[src/rtl/lsu_pkg.sv]
// Shared encodings for the load/store unit: op codes, FSM states and the
// default memory window.
package lsu_pkg;

    typedef enum logic [2:0] {
        LSU_LB  = 3'd0,
        LSU_LH  = 3'd1,
        LSU_LW  = 3'd2,
        LSU_LBU = 3'd3,
        LSU_LHU = 3'd4,
        LSU_SB  = 3'd5,
        LSU_SH  = 3'd6,
        LSU_SW  = 3'd7
    } lsu_op_e;

    typedef enum logic [1:0] {
        ST_IDLE  = 2'd0,
        ST_READ  = 2'd1,
        ST_WRITE = 2'd2,
        ST_RESP  = 2'd3
    } lsu_state_e;

    localparam logic [31:0] LSU_BASE_ADDR   = 32'h0040_0000;
    localparam int          LSU_DEPTH_WORDS = 64;

    function automatic logic lsu_is_store(input lsu_op_e op);
        return (op == LSU_SB) || (op == LSU_SH) || (op == LSU_SW);
    endfunction

endpackage

[src/rtl/lsu_lane_align.sv]
// Little-endian byte/halfword lane handling: load extraction with sign/zero
// extension and sub-word store merging. Only built when LSU_SUBWORD_EN is defined.
`ifdef LSU_SUBWORD_EN
import lsu_pkg::*;

module lsu_lane_align (
    input  logic [31:0] word,
    input  logic [2:0]  op,
    input  logic [1:0]  lane,
    input  logic [15:0] wdata,
    output logic [31:0] load_data,
    output logic [31:0] store_word
);

    lsu_op_e     op_e;
    logic [7:0]  byte_sel;
    logic [15:0] half_sel;

    assign op_e     = lsu_op_e'(op);
    assign byte_sel = word[{lane, 3'b000} +: 8];
    assign half_sel = lane[1] ? word[31:16] : word[15:0];

    always_comb begin
        load_data = word;
        case (op_e)
            LSU_LB:  load_data = {{24{byte_sel[7]}}, byte_sel};
            LSU_LBU: load_data = {24'h0, byte_sel};
            LSU_LH:  load_data = {{16{half_sel[15]}}, half_sel};
            LSU_LHU: load_data = {16'h0, half_sel};
            default: load_data = word;
        endcase
    end

    // Each byte lane independently picks either the old byte or store data.
    genvar gi;
    generate
        for (gi = 0; gi < 4; gi++) begin : g_lane
            localparam logic [1:0] LANE = 2'(gi);
            logic hit;
            logic [7:0] src;
            assign hit = ((op_e == LSU_SB) && (lane == LANE)) ||
                         ((op_e == LSU_SH) && (lane[1] == LANE[1]));
            assign src = (op_e == LSU_SB) ? wdata[7:0] : wdata[8*(gi % 2) +: 8];
            assign store_word[8*gi +: 8] = hit ? src : word[8*gi +: 8];
        end
    endgenerate

endmodule
`endif

[src/rtl/load_store_unit.sv]
// Single-outstanding load/store initiator for the word-addressed data memory.
// Sub-word ops (byte/halfword, read-modify-write stores) require LSU_SUBWORD_EN.
import lsu_pkg::*;

module load_store_unit #(
    parameter logic [31:0] BASE_ADDR   = LSU_BASE_ADDR,
    parameter int          DEPTH_WORDS = LSU_DEPTH_WORDS
) (
    input  logic        clk,
    input  logic        rst,
    input  logic        req_valid,
    output logic        req_ready,
    input  logic [2:0]  req_op,
    input  logic [31:0] req_addr,
    input  logic [31:0] req_wdata,
    output logic        resp_valid,
    output logic [31:0] resp_rdata,
    output logic        resp_err,
    output logic [31:0] mem_dir,
    output logic [31:0] mem_data_in,
    output logic        mem_rd,
    output logic        mem_wd,
    input  logic [31:0] mem_data_out
);

    // 33-bit limit so a window ending at the top of the address space cannot wrap.
    localparam logic [32:0] ADDR_LIMIT = {1'b0, BASE_ADDR} + 33'(4 * DEPTH_WORDS);

    lsu_state_e  state_reg;
    logic        req_ready_reg;
    logic        resp_valid_reg;
    logic [31:0] resp_rdata_reg;
    logic        resp_err_reg;
    logic [31:0] mem_dir_reg;
    logic [31:0] mem_data_in_reg;
    logic        mem_rd_reg;
    logic        mem_wd_reg;

    lsu_op_e     op_in;
    logic [32:0] addr_ext;
    logic        in_range;
    logic        bad_op;
    logic        req_err;

    assign op_in    = lsu_op_e'(req_op);
    assign addr_ext = {1'b0, req_addr};
    assign in_range = (addr_ext >= {1'b0, BASE_ADDR}) && (addr_ext < ADDR_LIMIT);
    assign req_err  = !in_range || bad_op;

    always_comb begin
        bad_op = 1'b0;
        case (op_in)
            LSU_LW, LSU_SW:          bad_op = |req_addr[1:0];
`ifdef LSU_SUBWORD_EN
            LSU_LH, LSU_LHU, LSU_SH: bad_op = req_addr[0];
            default:                 bad_op = 1'b0;
`else
            default:                 bad_op = 1'b1;
`endif
        endcase
    end

`ifdef LSU_SUBWORD_EN
    lsu_op_e     op_reg;
    logic [1:0]  lane_reg;
    logic [15:0] wdata_reg;
    logic [31:0] load_data;
    logic [31:0] store_word;

    lsu_lane_align u_lane_align (
        .word       (mem_data_out),
        .op         (op_reg),
        .lane       (lane_reg),
        .wdata      (wdata_reg),
        .load_data  (load_data),
        .store_word (store_word)
    );
`endif

    always_ff @(posedge clk) begin
        if (rst) begin
            state_reg       <= ST_IDLE;
            req_ready_reg   <= 1'b1;
            resp_valid_reg  <= 1'b0;
            resp_rdata_reg  <= 32'h0;
            resp_err_reg    <= 1'b0;
            mem_dir_reg     <= 32'h0;
            mem_data_in_reg <= 32'h0;
            mem_rd_reg      <= 1'b0;
            mem_wd_reg      <= 1'b0;
`ifdef LSU_SUBWORD_EN
            op_reg          <= LSU_LB;
            lane_reg        <= 2'b00;
            wdata_reg       <= 16'h0;
`endif
        end else begin
            case (state_reg)
                ST_IDLE: begin
                    if (req_valid && req_ready_reg) begin
                        req_ready_reg <= 1'b0;
                        mem_dir_reg   <= {req_addr[31:2], 2'b00};
`ifdef LSU_SUBWORD_EN
                        op_reg        <= op_in;
                        lane_reg      <= req_addr[1:0];
                        wdata_reg     <= req_wdata[15:0];
`endif
                        if (req_err) begin
                            state_reg      <= ST_RESP;
                            resp_valid_reg <= 1'b1;
                            resp_err_reg   <= 1'b1;
                            resp_rdata_reg <= 32'h0;
                        end else if (op_in == LSU_SW) begin
                            state_reg       <= ST_WRITE;
                            mem_wd_reg      <= 1'b1;
                            mem_data_in_reg <= req_wdata;
                        end else begin
                            state_reg  <= ST_READ;
                            mem_rd_reg <= 1'b1;
                        end
                    end
                end
                ST_READ: begin
                    mem_rd_reg <= 1'b0;
`ifdef LSU_SUBWORD_EN
                    if (lsu_is_store(op_reg)) begin
                        state_reg       <= ST_WRITE;
                        mem_wd_reg      <= 1'b1;
                        mem_data_in_reg <= store_word;
                    end else begin
                        state_reg      <= ST_RESP;
                        resp_valid_reg <= 1'b1;
                        resp_rdata_reg <= load_data;
                    end
`else
                    state_reg      <= ST_RESP;
                    resp_valid_reg <= 1'b1;
                    resp_rdata_reg <= mem_data_out;
`endif
                end
                ST_WRITE: begin
                    mem_wd_reg     <= 1'b0;
                    state_reg      <= ST_RESP;
                    resp_valid_reg <= 1'b1;
                    resp_rdata_reg <= 32'h0;
                end
                ST_RESP: begin
                    resp_valid_reg <= 1'b0;
                    resp_err_reg   <= 1'b0;
                    resp_rdata_reg <= 32'h0;
                    req_ready_reg  <= 1'b1;
                    state_reg      <= ST_IDLE;
                end
                default: state_reg <= ST_IDLE;
            endcase
        end
    end

    assign req_ready   = req_ready_reg;
    assign resp_valid  = resp_valid_reg;
    assign resp_rdata  = resp_rdata_reg;
    assign resp_err    = resp_err_reg;
    assign mem_dir     = mem_dir_reg;
    assign mem_data_in = mem_data_in_reg;
    // A reset landing mid-transaction must never let a strobe reach memory.
    assign mem_rd      = mem_rd_reg && !rst;
    assign mem_wd      = mem_wd_reg && !rst;

endmodule

[config.mk]
export PLATFORM = asap7
export DESIGN_NAME = load_store_unit
export DESIGN_NICKNAME = d
export VERILOG_FILES = /design/src/rtl/lsu_pkg.sv /design/src/rtl/lsu_lane_align.sv /design/src/rtl/load_store_unit.sv
export SDC_FILE = /design/constraint.sdc
export NUM_CORES = 1
export LEC_CHECK = 0
export BUFFER_PORTS_ARGS = -buffer_cell BUFx2_ASAP7_75t_R
export CORE_MARGIN = 0.5
export CORE_UTILIZATION = 45
export CORNER = TC
export DETAILED_ROUTE_END_ITERATION = 12
export GPL_TIMING_DRIVEN = 0
export PLACE_DENSITY = 0.84
export SLEW_MARGIN = 20
export SYNTH_ARGS = -nofsm -noshare
export SYNTH_HDL_FRONTEND = slang
export SYNTH_SLANG_ARGS = --single-unit
[constraint.sdc]
# times in ps, capacitances in fF
create_clock -name clk -period 280 [get_ports clk]
set_input_delay 14 -clock clk [delete_from_list [all_inputs] [get_ports clk]]
set_output_delay 14 -clock clk [all_outputs]
set_load 0.5 [all_outputs]
==> results.yml <==
finish:
  antenna_cells: 0
  nNetsFinal: 1050
  drive_gt1_frac: 0.591
  instances_no_fill: 1039
  fin_area_um2: 99.9
  syn2layout_area_growth_pct: 56.6
route:
  routedWlPerCell_um: 1.83
  drt_iter0_markers: 70
  ant_nets: 0
  first_pass_iters: 4
  route.detailed.drc: 0
  wirelength_mm: 1.90
  vias_per_cell: 6.33
  via_count: 6581
placed_design:
  dp.cells: 796
  gp_congestion: 0.567
  io_buffers: 200
  place_area_um2: 81.2
  dpl.hpwl_mm: 1.06
die:
  initial_core_util: 0.465
  row_count: 43
  die_y_um: 12.9
  fp.dieW_um: 12.9
  dieArea_um2: 167
  ios: 203
  coreArea_um2: 137
cts:
  path_clk_slew_ps: 34
  cts_tree: "built"
  cts_buffer_depth: 2
  cts_inserted_buffers: 9
  clkLatencyLatePin_ps: 69
  cts.sinks: 101
  htree_levels: 3
  cts_root_buf: "BUFx4"
timing:
  final.min_clock_period_ps: 272
  max-slew-margin-rel: 0.797
  fin_setup_tns_ps: 0
  holdWs_ps: 4.62
  fmax_mhz: 3680
  fin_skew_ps: 5.78
  hold_viol_final: 0
  tightestPinTransition_ps: 64.9
  min_period_over_period: 0.971
  setup_viol: 0
  final_max_slew_viol_count: 0
power_and_ir_drop:
  ir_worst_vdd_mv: 4.66
  cellPowerDensity_mw_per_mm2: 9780
  p_leak_nw: 101
  power.total_mw: 0.978
flow_run:
  drv_cap: 0
global_route:
  grt_pass1_vias: 6177
  gr-usage-all-layers: 0.127
  grt_max_degree: 19
  grt_first_pass_wirelength_mm: 2.72
  grt_overflow: 0
critical_path:
  end_kind: "flip-flop"
  required_ps: 335
  r2r_cells: 9
  arrival_ps: 327
  crit_fanout: 10
  crit_type: "reg -> reg"
  crit_path_start_kind: "flip-flop"
yosys:
  synth_top_area_share: 0.462
  synth_area_um2: 63.8
  synth_cell_types: 25
  ys_top_cells_by_area: "DFFHQNx1 (46%), INVx1 (9.4%), AO32x1 (6.0%)"
  synth_commonest_cells: "INVx1 (137), DFFHQNx1 (101), NAND2x1 (36), OR2x2 (35), OR4x1 (34)"
  seq_area_frac_synth: 0.462
  synthMostInstantiatedCell: "INVx1"
  syn_inst: 509
  synth_top_area_cell: "DFFHQNx1"
  synth-seq-cells: 101
  async_reset_ff_frac: 0
  synth.avg_cell_area_um2: 0.125
  ys_warn_count: 1
  synth_flop_cell: "DFFHQNx1"
run_status:
  status: "completed"
worst_hold_path:
  hold_path.class: "in -> reg"
  hold_path_depth: 5
worst max-delay path, stage by stage, from the launching register on:
cell	delay, ps
DFFHQNx1	55
BUFx3	20
NAND2x1	12
OR3x1	30
BUFx3	19
OR2x2	24
BUFx6f	21
BUFx4f	24
OR4x1	42
OAI21x1	10
cell usage in the layout (no fill, tap or decap), drive strengths merged:
cell type	synthesis	routed
BUF	40	478
OR5	3	3
DFFHQN	101	101
INV	137	141
AO32	33	33
OA21	4	4
AO22	1	1
AO21	1	1
AND3	3	3
OAI21	33	33
OA211	30	30
NAND2	36	36
NOR2	3	3
TIELO	1	2
AND2	3	3
XOR2	1	1
AOI21	3	3
OR2	36	36
OR3	2	2
CKINVDC	0	1
OR4	38	38
through the flow:
stage / worst slack [ps] / util
2_1_floorplan: 2.42 / -
3_3_place_gp: -11.5 / 0.591
3_5_place_dp: -13.7 / 0.591
4_1_cts: 1.06 / 0.695
5_1_grt: -0.633 / 0.728
6_report: 7.99 / 0.728
final timing paths:
kind / startpoint / end / slack, ps
worst min-delay path: req_valid / req_ready / 5
worst max register to register: state_reg[0] / mem_data_in[17] / 8
worst min register to register: mem_data_in[0] / mem_data_in[0] / 67
worst max-delay path: state_reg[0] / mem_data_in[17] / 8
power by group:
group | switching, mW | leakage [nW] | internal [mW]
clock network | 0.164 | 2.44 | 0.102
registers | 0.0162 | 22.4 | 0.465
logic | 0.100 | 75.8 | 0.130
total | 0.280 | 101 | 0.697
timing repair:
item	CTS	global route
pin swaps	0	1
setup buffers	2	1
resized for setup	1	1
hold buffers	164	60
endpoints found under the hold margin	98	40
endpoints found under the setup margin	30	30
kinds of logic after synthesis:
family          share of synthesized area
buf+inv                             0.162
simple gates                        0.182
compound gates                      0.191
flops                               0.462
xor+xnor                          0.00251
other cells                      0.000686
area by class of cell:
cell class                 count  area (um2)
timing repair buffer         427        31.2
clock inverter                 5       0.787
multi-input combinational    230        24.0
clock buffer                  11        1.33
fill                         528        37.4
buffer                        40        4.59
tie                            2      0.0875
inverter                     137        5.99
sequential                   101        29.5
tap                           86        2.51
routing by layer:
layer	part of all wire	global-route usage	wire length, um
M2	0.31	0.252	590
M3	0.52	0.268	995
M4	0.10	0.0422	199
M5	0.061	0.0577	115
M6	0	0	0
M7	0	0	0
Power figures use the tool's default switching activity.
